===== config.mk =====
export PLATFORM = ihp-sg13g2
export DESIGN_NAME = stopwatch_ctrl
export DESIGN_NICKNAME = d
export VERILOG_FILES = /design/src/rtl/stopwatch_ctrl.sv
export SDC_FILE = /design/constraint.sdc
export NUM_CORES = 1
export LEC_CHECK = 0
export ABC_AREA = 1
export BUFFER_PORTS_ARGS = -buffer_cell sg13g2_buf_2
export CAP_MARGIN = 20
export CORE_MARGIN = 17
export CORE_UTILIZATION = 35
export CTS_CLUSTER_SIZE = 4
export DETAILED_ROUTE_END_ITERATION = 10
export GPL_TIMING_DRIVEN = 1
export SYNTH_ARGS = -nofsm -noshare
export SYNTH_HDL_FRONTEND = slang
export SYNTH_SLANG_ARGS = --single-unit

===== constraint.sdc =====
create_clock -name clk -period 2.05 [get_ports clk]
set_input_delay 0.205 -clock clk [delete_from_list [all_inputs] [get_ports clk]]
set_output_delay 0.205 -clock clk [all_outputs]
set_load 0.005 [all_outputs]

===== src/rtl/stopwatch_ctrl.sv =====
// Control sequencer for the centisecond stopwatch datapath.
// Synchronises and debounces four active-low keys, runs the IDLE/RUN/PAUSE FSM,
// divides clk down to the centisecond tick and issues single-cycle datapath strobes.
module stopwatch_ctrl #(
    parameter int unsigned CLK_DIV   = 500000,
    parameter int unsigned DB_CYCLES = 250000
) (
    input  logic       clk,
    input  logic       rst,
    input  logic [3:0] key_n,
    output logic       count_inc,
    output logic       count_clr,
    output logic       disp_load,
    output logic [1:0] state,
    output logic       frozen
);

    localparam int unsigned DivW = (CLK_DIV > 2) ? $clog2(CLK_DIV) : 1;
    localparam int unsigned DbW  = $clog2(DB_CYCLES + 1);
    localparam logic [DivW-1:0] DivLast = DivW'(CLK_DIV - 1);
    localparam logic [DbW-1:0]  DbLast  = DbW'(DB_CYCLES - 1);

    typedef enum logic [1:0] {
        StIdle  = 2'b00,
        StRun   = 2'b01,
        StPause = 2'b10
    } state_t;

    logic [3:0]     sync1_q, sync2_q;
    logic [3:0]     lvl_q, lvl_prev_q;
    logic [DbW-1:0] db_cnt_q [4];
    logic [3:0]     press;

    state_t         state_q, state_d;
    logic           frozen_q, frozen_d;
    logic [DivW-1:0] div_q, div_d;
    logic           inc_q, inc_d;
    logic           clr_q, clr_d;
    logic           load_q, load_d;
    logic           wrap;

    // Key chain: 2-flop synchroniser, debounce counter, delayed level for edge detection.
    always_ff @(posedge clk) begin
        if (rst) begin
            sync1_q    <= 4'hF;
            sync2_q    <= 4'hF;
            lvl_q      <= 4'hF;
            lvl_prev_q <= 4'hF;
            for (int i = 0; i < 4; i++) db_cnt_q[i] <= '0;
        end else begin
            sync1_q    <= key_n;
            sync2_q    <= sync1_q;
            lvl_prev_q <= lvl_q;
            for (int i = 0; i < 4; i++) begin
                if (sync2_q[i] != lvl_q[i]) begin
                    if (db_cnt_q[i] == DbLast) begin
                        lvl_q[i]    <= sync2_q[i];
                        db_cnt_q[i] <= '0;
                    end else begin
                        db_cnt_q[i] <= db_cnt_q[i] + DbW'(1);
                    end
                end else begin
                    // Any re-agreement restarts the stability count.
                    db_cnt_q[i] <= '0;
                end
            end
        end
    end

    // Press event in the first cycle the debounced level reads low.
    assign press = lvl_prev_q & ~lvl_q;
    assign wrap  = (state_q == StRun) && (div_q == DivLast);

    // Next-state: divider, tick strobes, then prioritised key actions overriding them.
    always_comb begin
        state_d  = state_q;
        frozen_d = frozen_q;
        div_d    = div_q;
        inc_d    = 1'b0;
        clr_d    = 1'b0;
        load_d   = inc_q && !frozen_q;

        case (state_q)
            StRun: begin
                div_d = wrap ? '0 : div_q + DivW'(1);
                inc_d = wrap;
            end
            StPause: div_d = div_q;
            default: div_d = '0;
        endcase

        if (press[3]) begin
            state_d  = StIdle;
            frozen_d = 1'b0;
            div_d    = '0;
            clr_d    = 1'b1;
            inc_d    = 1'b0;
            // Clear zeroes the display, so a pending tick load is pointless.
            load_d   = 1'b0;
        end else if (press[2]) begin
            case (state_q)
                StIdle:  state_d = StRun;
                StRun:   state_d = StPause;
                StPause: state_d = StRun;
                default: state_d = StIdle;
            endcase
        end else if (press[1]) begin
            if (state_q == StRun) begin
                frozen_d = 1'b1;
                load_d   = 1'b1;
            end
        end else if (press[0]) begin
            if (state_q == StRun) frozen_d = 1'b0;
        end
    end

    // Control state and output registers.
    always_ff @(posedge clk) begin
        if (rst) begin
            state_q  <= StIdle;
            frozen_q <= 1'b0;
            div_q    <= '0;
            inc_q    <= 1'b0;
            clr_q    <= 1'b0;
            load_q   <= 1'b0;
        end else begin
            state_q  <= state_d;
            frozen_q <= frozen_d;
            div_q    <= div_d;
            inc_q    <= inc_d;
            clr_q    <= clr_d;
            load_q   <= load_d;
        end
    end

    assign count_inc = inc_q;
    assign count_clr = clr_q;
    assign disp_load = load_q;
    assign state     = state_q;
    assign frozen    = frozen_q;

endmodule


* Word-level counts from Yosys, hierarchy flattened *
Memory sizes are Yosys's and may differ from the RTL's.
Cells that the tools add are included.
Widths: inputs -> output; s select.

cells by class
  add/subtract/negate cells = 5
  equal/unequal tests = 11
  mux-type cells = 69
  bitwise logic cells = 16
  reduce and logical (&&, ||, !) cells = 13

operators with widths
  operator               number
  $mux 18                12
  $add 18x1->18 const B  4
  $eq 18x18->1 const B   4
  $mux 1                 54
  $pmux 19 s2            1
  $add 19x1->19 const B  1
  $eq 19x19->1 const B   1
  $mux 19                1
  $or 1x1->1             12
  $reduce_and 2->1       4
  $and 4x4->4            1
  $ne 1x1->1             4
  $not 4->4              1
  $pmux 2 s2             1
  $reduce_or 2->1        2
  $reduce_and 3->1       1
  $reduce_or 3->1        1
  $eq 2x1->1 const B     1
  $eq 2x2->1 const B     1
  $logic_and 1x1->1      2
  $logic_not 2->1        1
  $not 1->1              2
  $reduce_bool 2->1      1
  $logic_not 1->1        1

storage, ports and cells
  register bits after elaboration = 41
  bits in writable memories = 72
  input bits = 6
  output and inout port bits = 6
  word-level logic and storage cells = 128
  memories kept = 1

memory list
  name      words  width  rd ports  clocked after memory_dff  write ports  RTL line  RTL
  db_cnt_q  4      18     4         0                         4            31        logic [DbW-1:0] db_cnt_q [4];

* Depth between registers and ports, before layout *
Gate-level depths: netlist of the first run.

  depth in word-level cells = 8
  mapped depth = 16
  mapped depth without buffers = 16

* Worst setup path before layout of the first run *
Ideal clock, no wire load.

  kind = reg-to-reg
  start = register div_q[2]
  end = register div_q[18]
  setup time = 122 ps
  data arrival time = 1364 ps
  data required time = 1928 ps
  slack = 564 ps
  stages on the path, launching flop included = 11
  path buffers = 0
  period minus slack after synthesis = 1486 ps
  path through = dfrbpq_1 > inv_8 > nor3_2 > nand4_1 > nor3_2 > nand4_1 > nor3_2 > nand3_1 > nand2b_2 > nand3_1 > a21oi_2

on the way
  word-level cells in the longest chain between the ends = 4
  elaborated cells between the ends (all ways) = 5
  those cells by class = add/sub: 1; eq/ne: 1; mux: 2; reduce/logical: 1

ends and longest elaborated chain
  what                                                                   RTL line  RTL
  from (decl)                                                            36        logic [DivW-1:0] div_q, div_d;
  from (signal assigned)                                                 129       div_q <= div_d;
  parallel branches: the longest is 2 deep, another holds $add 19x1->19  --
  $mux 19 *                                                              85        div_d = wrap ? '0 : div_q + DivW'(1);
  $pmux 19 s2 *                                                          83        case (state_q)

Every way passes the cells marked *.
A chain may end at the register's enable or synchronous reset.

* Worst setup path in the final report of the first run *
  start = register div_q[0]
  end = register div_q[18]

The elaborated chain is that of the path after synthesis.

==> metrics, run 1 <==
status finished with violations; failing checks fanout limit; P_leak 977 nW; initial DRC count 122; CTS tree built; worst-skew pair later-pin latency 0.37 ns; H-tree levels 5; Metal4 wire length 128 um; Final Slew Violations 0; worst hold path depth 3; Hold Crit Class in2reg; R2R cell count 10; WL Metal3 5.26 mm; Finished Core Util 45.4%; Slew headroom 85.7%; router iterations before antenna repair 4; Die W 199 um; post-route setup TNS 0 ns; area grow syn2layout 26.9%; Row Count 43; RSZ-0062 raised after global routing no; IO Port Bufs 11; Final nets 773; num tapcells 0; Reg2Reg Capture Point div_q[18]; Psw 0.000923 W; element type at the critical path end register; # setup viols final 0; fill cell total of the finished layout 1596; WL final 12.2 mm; highest routing layer actually used Metal4; most frequent cells in the layout dfrbpq_1 (113), tiehi (113), nor2_1 (108); Gate Count Post-Synth 585; top post-synthesis cells by area dfrbpq_1 (58%), nor2_1 (8.2%), nor3_1 (6.8%); max cap viols 0; vias post-DR 3812; Arr. time, crit path 1.96 ns; period utilization 83.7%; Multi-input gate area 3460 sq um; top-area cell type share of the netlist area 57.9%; routed wire length per instance 15.7 um; WL Metal2 6.84 mm; Max Fclk 583 MHz; largest net degree at the start of global routing 17; post-synthesis sequential area ratio 57.9%; CTS sink count 113; cell internal pwr 0.00531 W; Setup CP Type reg2reg; synth unique cells 31; post-synthesis sequential element count 113; Die Area 39700 sq um; Detail Placement HPWL 8.74 mm; Slew @ Worst Pin 0.360 ns; antenna violations before repair 0; GRT Total Usage 4.53%; final hold viol count 0; CP Data Required Time 2.29 ns; Clock Tree Root buf_8; hold_buf cts 3; Syn Area/Cell 16.4 sq um; height of the die 199 um; post-cts resize count 0; Final GP Congestion 0.456; synthesized cell area 9570 sq um; startpoint types register; worst hold path startpoint rst; DRC 0; clk slew on worst S/H paths 0.02 ns; peak supply drop 10.6 mV; layout cell share with drive strength beyond 1 14.4%; clock skew 0.0110 ns; fin area 12100 sq um; Clk pwr share 51.5%; flip-flop and latch area 5540 sq um; Post-DRT Antenna Nets 0; Hold WS 0.0590 ns; core area 26800 sq um; Comb pwr share 0.9%; Hold Path End lvl_q[2]; Starting Density 35.8%; Seq pwr share 47.6%; CTS max path bufs 3; Crit Path Max Fanout 6; r2r setup slk 0.33 ns; Num CTS Buffers 49; dpl cell area 10500 sq um; vias per inst 4.89; switching share of total power 14.8%; I/O pin cnt 12; ant diodes 0; setup repair bufs after CTS 0; Period minus WS final 1.72 ns; YS warnings 1; leading area contributor after synthesis dfrbpq_1; first-pass GRT wire length 21.1 mm; max-fanout violation count 1; reg2reg start div_q[0]; GRT overflow 0; pwr/cell area 513 nW/um^2; vias in the first global route 3974
[worst max-delay path, stage by stage (launching register included)]
cell	delay [ns]
dfrbpq_1	0.21
nand2_2	0.09
nor3_2	0.11
nand4_1	0.23
nor3_2	0.13
nand4_1	0.22
nor3_2	0.21
nand3_1	0.16
nand2b_2	0.05
nand3_1	0.11
a21oi_2	0.07
[flip-flops by register name, indices dropped and copies added, names as in the netlist]
name and count:
disp_load 1, sync2_q 4, count_clr 1, count_inc 1, db_cnt_q 72, lvl_q 4, frozen 1, state 2
sync1_q 4, div_q 19, lvl_prev_q 4
[cells by family (layout without fill, tap and decap cells)]
logic type	count (synthesis)	in the layout	synth area share [%]
AOI/OAI and AO/OA	47	47	4.85
xor gates and xnor gates	5	5	0.759
buffers and inverters	93	176	5.94
DFF	113	113	57.9
other	1	113	0.0759
and+or+nand+nor	326	326	30.5
[cells in the mapped netlist]
library cell and count:
nand2b_1 16, nand2b_2 2, a21o_1 2, nand3_1 16, nand4_1 11, inv_4 1, o21ai_1 12, nor4_2 1
dfrbpq_1 113, a221oi_1 1, xor2_1 3, a21oi_1 22, nor3_2 13, nand2_1 39, a21oi_2 2, nor4_1 7
nor2b_2 9, a22oi_1 8, buf_1 9, and2_1 2, xnor2_1 2, inv_8 1, nor2_2 3, nor3_1 72
nand3b_1 1, tiehi 1, buf_4 3, nand2_2 20, nor2b_1 6, inv_1 79, nor2_1 108
[layer usage]
metal | vias to the layer above | track usage [%]
Metal5 | - | 0
Metal3 | 30 | 7.22
Metal2 | 1521 | 11.3
Metal1 | 2261 | -
Metal4 | 0 | 0
[per-stage QoR]
step / std cells / total power [W] / worst slack [ns]
after floorplan: 697 / 0.00303 / 0.564
after global placement: 712 / 0.00304 / 0.418
after detailed placement: 712 / 0.00304 / 0.376
after CTS: 779 / 0.00627 / 0.342
after global routing: 780 / 0.00641 / 0.0803
final: 780 / 0.00623 / 0.334
[power by group through the flow]
stage	clock network [W]	registers [W]	logic (W)
2_1_floorplan	0	0.00299	0.0000397
5_1_grt	0.00338	0.00296	0.0000681
6_report	0.00321	0.00296	0.0000577
3_3_place_gp	0	0.00299	0.0000505
3_5_place_dp	0	0.00299	0.0000506
4_1_cts	0.00326	0.00296	0.0000541
[worst max path at each step]
| stage | start | endpoint | slack [ns] |
|---|---|---|---|
| global placement | db_cnt_q[1][0] | db_cnt_q[1][17] | 0.42 |
| global route | div_q[0] | div_q[18] | 0.08 |
| finish | div_q[0] | div_q[18] | 0.33 |
| floorplan | div_q[2] | div_q[18] | 0.56 |
| detailed placement | div_q[0] | div_q[16] | 0.38 |
| CTS | div_q[0] | div_q[18] | 0.34 |
[final cells by class]
type                       count  share of cell area [%]
inverter                      81                    3.78
timing repair buffer          31                    2.32
sequential                   113                    45.6
clock inverter                15                   0.673
multi-input combinational    378                    28.5
tie                          113                    6.76
clock buffer                  49                    12.4
Power figures use the tool's default switching activity.
==> inputs of run 2 (changes only) <==
--- a/config.mk
+++ b/config.mk
@@ -5,7 +5,7 @@
 export SDC_FILE = /design/constraint.sdc
 export NUM_CORES = 1
 export LEC_CHECK = 0
-export ABC_AREA = 1
+export ABC_AREA = 0
 export BUFFER_PORTS_ARGS = -buffer_cell sg13g2_buf_2
 export CAP_MARGIN = 20
 export CORE_MARGIN = 17
==> constraint.sdc (replaced) <==
create_clock -name clk -period 1.7 [get_ports clk]
set_input_delay 0.17 -clock clk [delete_from_list [all_inputs] [get_ports clk]]
set_output_delay 0.17 -clock clk [all_outputs]
set_load 0.005 [all_outputs]
==> run 2 against run 1 <==
Against the previous run: the flow still finishes with violations (fanout limit); first-iteration DRC count rose by 83%; sequential cell count did not move; utilization fell by 0.77 points; cell area rose by 3.2%; synthesized cell count fell by 1.4%; sequential power rose by 21%; register-to-register slack improved by 0.02 ns; critical path depth fell by 5; sequential share of layout area fell by 1.4 points.
==> metrics, run 2 <==
status finished with violations; failing checks fanout limit; final hold viol count 0 (unchanged); Place WS 0.347 ns (-0.0288 ns); Row Count 44 (+2.3%); setup repair bufs after CTS 0 (unchanged); ant diodes 0 (unchanged); vias per inst 5.23 (+7.0%); Syn Area/Cell 17.4 sq um (+6.6%); top post-synthesis cells by area dfrbpq_1 (55%), nor2_1 (7.3%), xnor2_1 (6.2%); fill cell total of the finished layout 1670 (+4.6%); Slew headroom 85.9% (+0.28 points); initial DRC count 223 (+83%); # setup viols final 0 (unchanged); critical path cell sequence nand4_1 > nor4_2 > nand4_1 > xor2_1 > nor2_2; DRC 0 (unchanged); max-fanout violation count 1 (unchanged); Gate Count Post-Synth 577 (-1.4%); most frequent CP cell nand4_1; Die W 204 um (+2.1%); RSZ-0062 raised after global routing no; Setup CP Type reg2reg; Crit Path Max Fanout 7 (+1); element type at the critical path end register; GRT Total Usage 4.85% (+0.33 points); dpl cell area 10900 sq um (+3.6%); YS warnings 1 (unchanged); synthesized cell area 10100 sq um (+5.1%); period utilization 79.0% (-4.7 points); P_leak 1040 nW (+6.1%); leading area contributor after synthesis dfrbpq_1; IO Port Bufs 11 (unchanged); WL final 13.8 mm (+13%); vias in the first global route 4179 (+5.2%); first-pass GRT wire length 24.1 mm (+14%); Die Area 41400 sq um (+4.3%); Slew @ Worst Pin 0.353 ns (-0.00699 ns); peak supply drop 8.38 mV (-21%); top-area cell type share of the netlist area 55.0% (-2.8 points); core area 28100 sq um (+5.0%); startpoint types register; Clock Tree Root buf_8; post-synthesis sequential element count 113 (unchanged); GRT overflow 0 (unchanged); largest net degree at the start of global routing 17 (unchanged); post-cts resize count 0 (unchanged); slowest cell on the critical path nor4_2; num tapcells 0 (unchanged); hold_buf cts 5 (+2); CTS max path bufs 3 (unchanged); Hold Crit Class in2reg; most frequent cells in the layout dfrbpq_1 (113), tiehi (113), nor2_1 (101); Starting Density 35.8% (+0.044 points); router iterations before antenna repair 4 (unchanged); most common cell in the netlist dfrbpq_1; CP Data Required Time 1.95 ns (-0.34 ns); area grow syn2layout 24.6%; Post-DRT Antenna Nets 0 (unchanged); clk slew on worst S/H paths 0.02 ns (about the same); Final nets 750 (-3.0%); Worst Setup Slack, final 0.357 ns (+0.0222 ns); routed wire length per instance 18.2 um (+16%); layout cell share with drive strength beyond 1 9.51% (-4.8 points); fin area 12500 sq um (+3.2%); Max Fclk 744 MHz (+28%); H-tree levels 5 (unchanged); synth unique cells 32 (+3.2%); Crit path largest cell delay 0.36 ns (+0.13 ns); most common library cells after synthesis dfrbpq_1 (113), nor2_1 (101), nand2_1 (46), xnor2_1 (43), xor2_1 (36); height of the die 204 um (+2.1%); vias post-DR 3959 (+3.9%); Num CTS Buffers 49 (unchanged); I/O pin cnt 12 (unchanged); CTS tree built; Period minus WS final 1.34 ns (-0.372 ns); Regs by FF count db_cnt_q: 72 flops, div_q: 19 flops; Detail Placement HPWL 9.50 mm (+8.7%); Arr. time, crit path 1.59 ns (-0.37 ns); worst-skew pair later-pin latency 0.36 ns (about the same); CTS sink count 113 (unchanged); post-route setup TNS 0 ns (unchanged); Final Slew Violations 0 (unchanged); clock skew 0.00621 ns (-0.00481 ns); Biggest register db_cnt_q; Final GP Congestion 0.462 (+1.3%); post-synthesis sequential area ratio 55.0% (-2.8 points); main flop type after synthesis dfrbpq_1; antenna violations before repair 0 (unchanged); pwr/cell area 601 nW/um^2 (+17%); max FFs per register 72 (unchanged); max cap viols 0 (unchanged)
run 2: cell count changes in the layout (fill, tap and decap cells not counted), sizes merged, moves of 18 or more:
| cell | before | now |
|---|---|---|
| nor3 | 85 | 13 |
| xnor2 | 2 | 43 |
| xor2 | 3 | 36 |
| or2 | 0 | 18 |
| nand4 | 11 | 31 |
| inv | 96 | 45 |
run 2: worst max-delay path: cells and delay by family (launching register included):
kind	cells	cell delay [ns]
AND/OR/NAND/NOR	4	0.87
flip-flops	1	0.23
XOR/XNOR	1	0.13
run 2: final cells by class:
cell class / count / area (sq um) / area share (%)
timing repair buffer: 29 / 279 / 2.23
sequential: 113 / 5540 / 44.2
clock inverter: 15 / 81.6 / 0.652
clock buffer: 49 / 1500 / 12.0
multi-input combinational: 408 / 4150 / 33.1
tie: 113 / 820 / 6.55
inverter: 30 / 163 / 1.30
run 2: cell families after synthesis:
kind of cell           share of synthesized area (%)
AO/OA/AOI/OAI                                   3.05
XOR/XNOR                                        11.4
buffers and inverters                           3.68
flip-flops                                      55.0
multiplexers                                   0.722
other                                         0.0722
AND/OR/NAND/NOR                                 26.0
run 2: final timing paths:
check / from / endpoint / slack [ns] / cells after the start
min reg2reg: sync1_q[3] / sync2_q[3] / 0.28 / 1
max: db_cnt_q[0][0] / db_cnt_q[0][16] / 0.36 / 5
max reg2reg: db_cnt_q[0][0] / db_cnt_q[0][16] / 0.36 / 5
min: rst / sync1_q[1] / 0.02 / 2
run 2: layer usage:
| metal | GRT usage (%) | up-vias | wire (um) |
|---|---|---|---|
| Metal1 | - | 2262 | - |
| Metal2 | 12.5 | 1664 | 7860 |
| Metal3 | 7.49 | 33 | 5770 |
| Metal4 | 0.0322 | 0 | 159 |
| Metal5 | 0 | - | 0 |
run 2: stage by stage:
step | power (W) | hold slack, ns | utilization, % | cells
after CTS | 0.00758 | 0.00453 | 44.6 | 757
after floorplan | 0.00365 | 0.250 | - | 689
after global routing | 0.00775 | 0.0291 | 44.6 | 757
after global placement | 0.00366 | 0.270 | 38.7 | 688
final | 0.00753 | 0.0228 | 44.6 | 757
after detailed placement | 0.00366 | 0.271 | 38.7 | 688
run 2: power by group:
| part | internal, W | switching [W] |
|---|---|---|
| sequential | 0.00357 | 0.00000449 |
| clock | 0.00281 | 0.00107 |
| combinational | 0.0000176 | 0.0000483 |
| total | 0.00640 | 0.00113 |
==> inputs of run 3 (changes only) <==
==> constraint.sdc (replaced) <==
create_clock -name clk -period 1.2 [get_ports clk]
set_input_delay 0.12 -clock clk [delete_from_list [all_inputs] [get_ports clk]]
set_output_delay 0.12 -clock clk [all_outputs]
set_load 0.005 [all_outputs]
==> run 3 against run 2 <==
Against the previous run: the run still ends with fanout limit unresolved; routed wire length up 1.5%; utilization up 1.9 points; first-iteration DRC count down 17%; critical path type unchanged.
==> metrics, run 3 (synthesized netlist as in run 2, its figures left out) <==
grt Metal3 use 7.78% (+0.29 points); router iterations before antenna repair 4 (unchanged); core area 28100 sq um (unchanged); Biggest register db_cnt_q; Final GP Congestion 0.457 (-1.0%); Post-DRT Antenna Nets 0 (unchanged); most used routing layer Metal2; most frequent cells in the layout tiehi (113), dfrbpq_1 (103), nor2_1 (99); Regs by FF count db_cnt_q: 72 flops, div_q: 19 flops; period utilization 96.9% (+18 points); Worst setup endpoint div_q[17]; Row Count 44 (unchanged); layout cell share with drive strength beyond 1 12.2% (+2.7 points); vias per inst 5.05 (-3.5%); CP startpoint div_q[5]; first-pass GRT wire length 24.4 mm (+1.3%); WL final 14.0 mm (+1.5%); clk slew on worst S/H paths 0.02 ns (about the same); startpoint types register; reg2reg start div_q[5]; Arr. time, crit path 1.39 ns (-0.20 ns); fin area 13100 sq um (+4.2%); switching share of total power 15.0% (+0.054 points); post-route setup TNS 0 ns (unchanged); r2r setup slk 0.04 ns (-0.32 ns); RSZ-0062 raised after global routing yes; Psw 0.00160 W (+42%); initial DRC count 186 (-17%); DRC 0 (unchanged); Layout Cells excl Fill 813 (+7.4%); status finished with violations; I/O pin cnt 12 (unchanged); P_leak 1010 nW (-2.7%); CTS tree built; Detail Placement HPWL 9.85 mm (+3.7%); H-tree levels 5 (unchanged); clock skew 0.00703 ns (+0.000824 ns); ant diodes 0 (unchanged); Clock Tree Root buf_8; final hold viol count 0 (unchanged); area grow syn2layout 29.8%; Period minus WS final 1.16 ns (-0.181 ns); Place WS -0.0111 ns (-0.358 ns); Setup CP Type reg2reg; antenna violations before repair 0 (unchanged); # setup viols final 0 (unchanged); Comb pwr share 0.9% (about the same); GRT Total Usage 4.92% (+0.066 points); CTS sink count 113 (unchanged); Slew headroom 88.7% (+2.8 points); Metal4 GRT Util 0% (-0.032 points); failing checks fanout limit; largest net degree at the start of global routing 17 (unchanged); R2R cell count 5 (unchanged); most common cell after layout, fill and taps aside tiehi; Final nets 806 (+7.5%); IO Port Bufs 11 (unchanged); max FFs per register 72 (unchanged); GRT overflow 0 (unchanged); Worst Setup Slack, final 0.0376 ns (-0.319 ns); CP Data Required Time 1.42 ns (-0.53 ns); Clk pwr share 51.6% (about the same); Crit Path Max Fanout 3 (-4); cell internal pwr 0.00907 W (+42%); Hold Crit Class in2reg; Final Slew Violations 0 (unchanged); CTS max path bufs 3 (unchanged); Die W 204 um (unchanged); Seq pwr share 47.5% (about the same); num tapcells 0 (unchanged); height of the die 204 um (unchanged); element type at the critical path end register; Starting Density 35.8% (unchanged); worst-skew pair later-pin latency 0.36 ns (about the same); dpl cell area 11200 sq um (+3.0%); Num CTS Buffers 49 (unchanged); grt Metal2 use 12.4% (-0.043 points); Max Fclk 860 MHz (+16%); Reg2Reg Capture Point div_q[17]; Placed Cells 732 (+6.4%); max-fanout violation count 1 (unchanged); max cap viols 0 (unchanged); peak supply drop 9.14 mV (+9.1%); vias post-DR 4103 (+3.6%); vias in the first global route 4286 (+2.6%); Slew @ Worst Pin 0.282 ns (-0.0705 ns); pwr/cell area 818 nW/um^2 (+36%); routed wire length per instance 17.2 um (-5.5%); Die Area 41400 sq um (unchanged)
run 3: cell types whose count changed in the layout (fill, tap and decap cells not counted), sizes merged:
cell  previous run  this run
buf             73       129
run 3: per-stage QoR:
step	utilization (%)	hold slack [ns]	power, W
6_report	46.5	0.107	0.0107
5_1_grt	46.5	0.120	0.0110
2_1_floorplan	-	0.225	0.00516
3_3_place_gp	39.8	0.270	0.00519
4_1_cts	45.8	0.106	0.0108
3_5_place_dp	39.8	0.270	0.00519
run 3: worst min path at each step:
stage	depth (start not counted)	to	start	slack, ns
6_report	4	div_q[5]	rst	0.11
5_1_grt	3	sync2_q[2]	rst	0.12
3_5_place_dp	1	sync2_q[2]	sync1_q[2]	0.27
4_1_cts	3	sync2_q[3]	rst	0.11
2_1_floorplan	1	sync1_q[0]	key_n[0]	0.23
3_3_place_gp	1	sync2_q[2]	sync1_q[2]	0.27
run 3: final cells by class:
| class | instances | area [sq um] |
|---|---|---|
| flip-flops and latches | 113 | 5550 |
| tie cells | 113 | 820 |
| clock buffers | 49 | 1500 |
| inverters | 30 | 163 |
| fillers | 1652 | 15000 |
| multi-input cells | 408 | 4220 |
| repair buffers | 85 | 711 |
| clock inverters | 15 | 81.6 |
run 3: repair_timing:
item | CTS | global route
pin swaps | 0 | 23
resized for setup | 0 | 24
hold endpoints to repair | 4 | 0
hold buffers | 5 | 0
setup buffers | 1 | 11
endpoints found under the setup margin | 1 | 60
run 3: metal layers:
| metal | routed length, um | part of all wire, % |
|---|---|---|
| Metal5 | 0 | 0 |
| Metal4 | 189 | 1.4 |
| Metal3 | 5950 | 43 |
| Metal2 | 7860 | 56 |
run 3: critical path, stage by stage (launching register included):
cell and delay [ns]:
dfrbpq_1 0.21, nand4_1 0.17, nor4_2 0.23, nand4_1 0.18
xor2_1 0.13, o21ai_1 0.10
run 3: power groups by stage:
stage / combinational, W / sequential [W] / clock (W)
global route: 0.000116 / 0.00506 / 0.00582
global placement: 0.0000843 / 0.00510 / 0
finish: 0.0000983 / 0.00507 / 0.00551
floorplan: 0.0000629 / 0.00510 / 0
CTS: 0.0000939 / 0.00506 / 0.00560
detailed placement: 0.0000841 / 0.00510 / 0
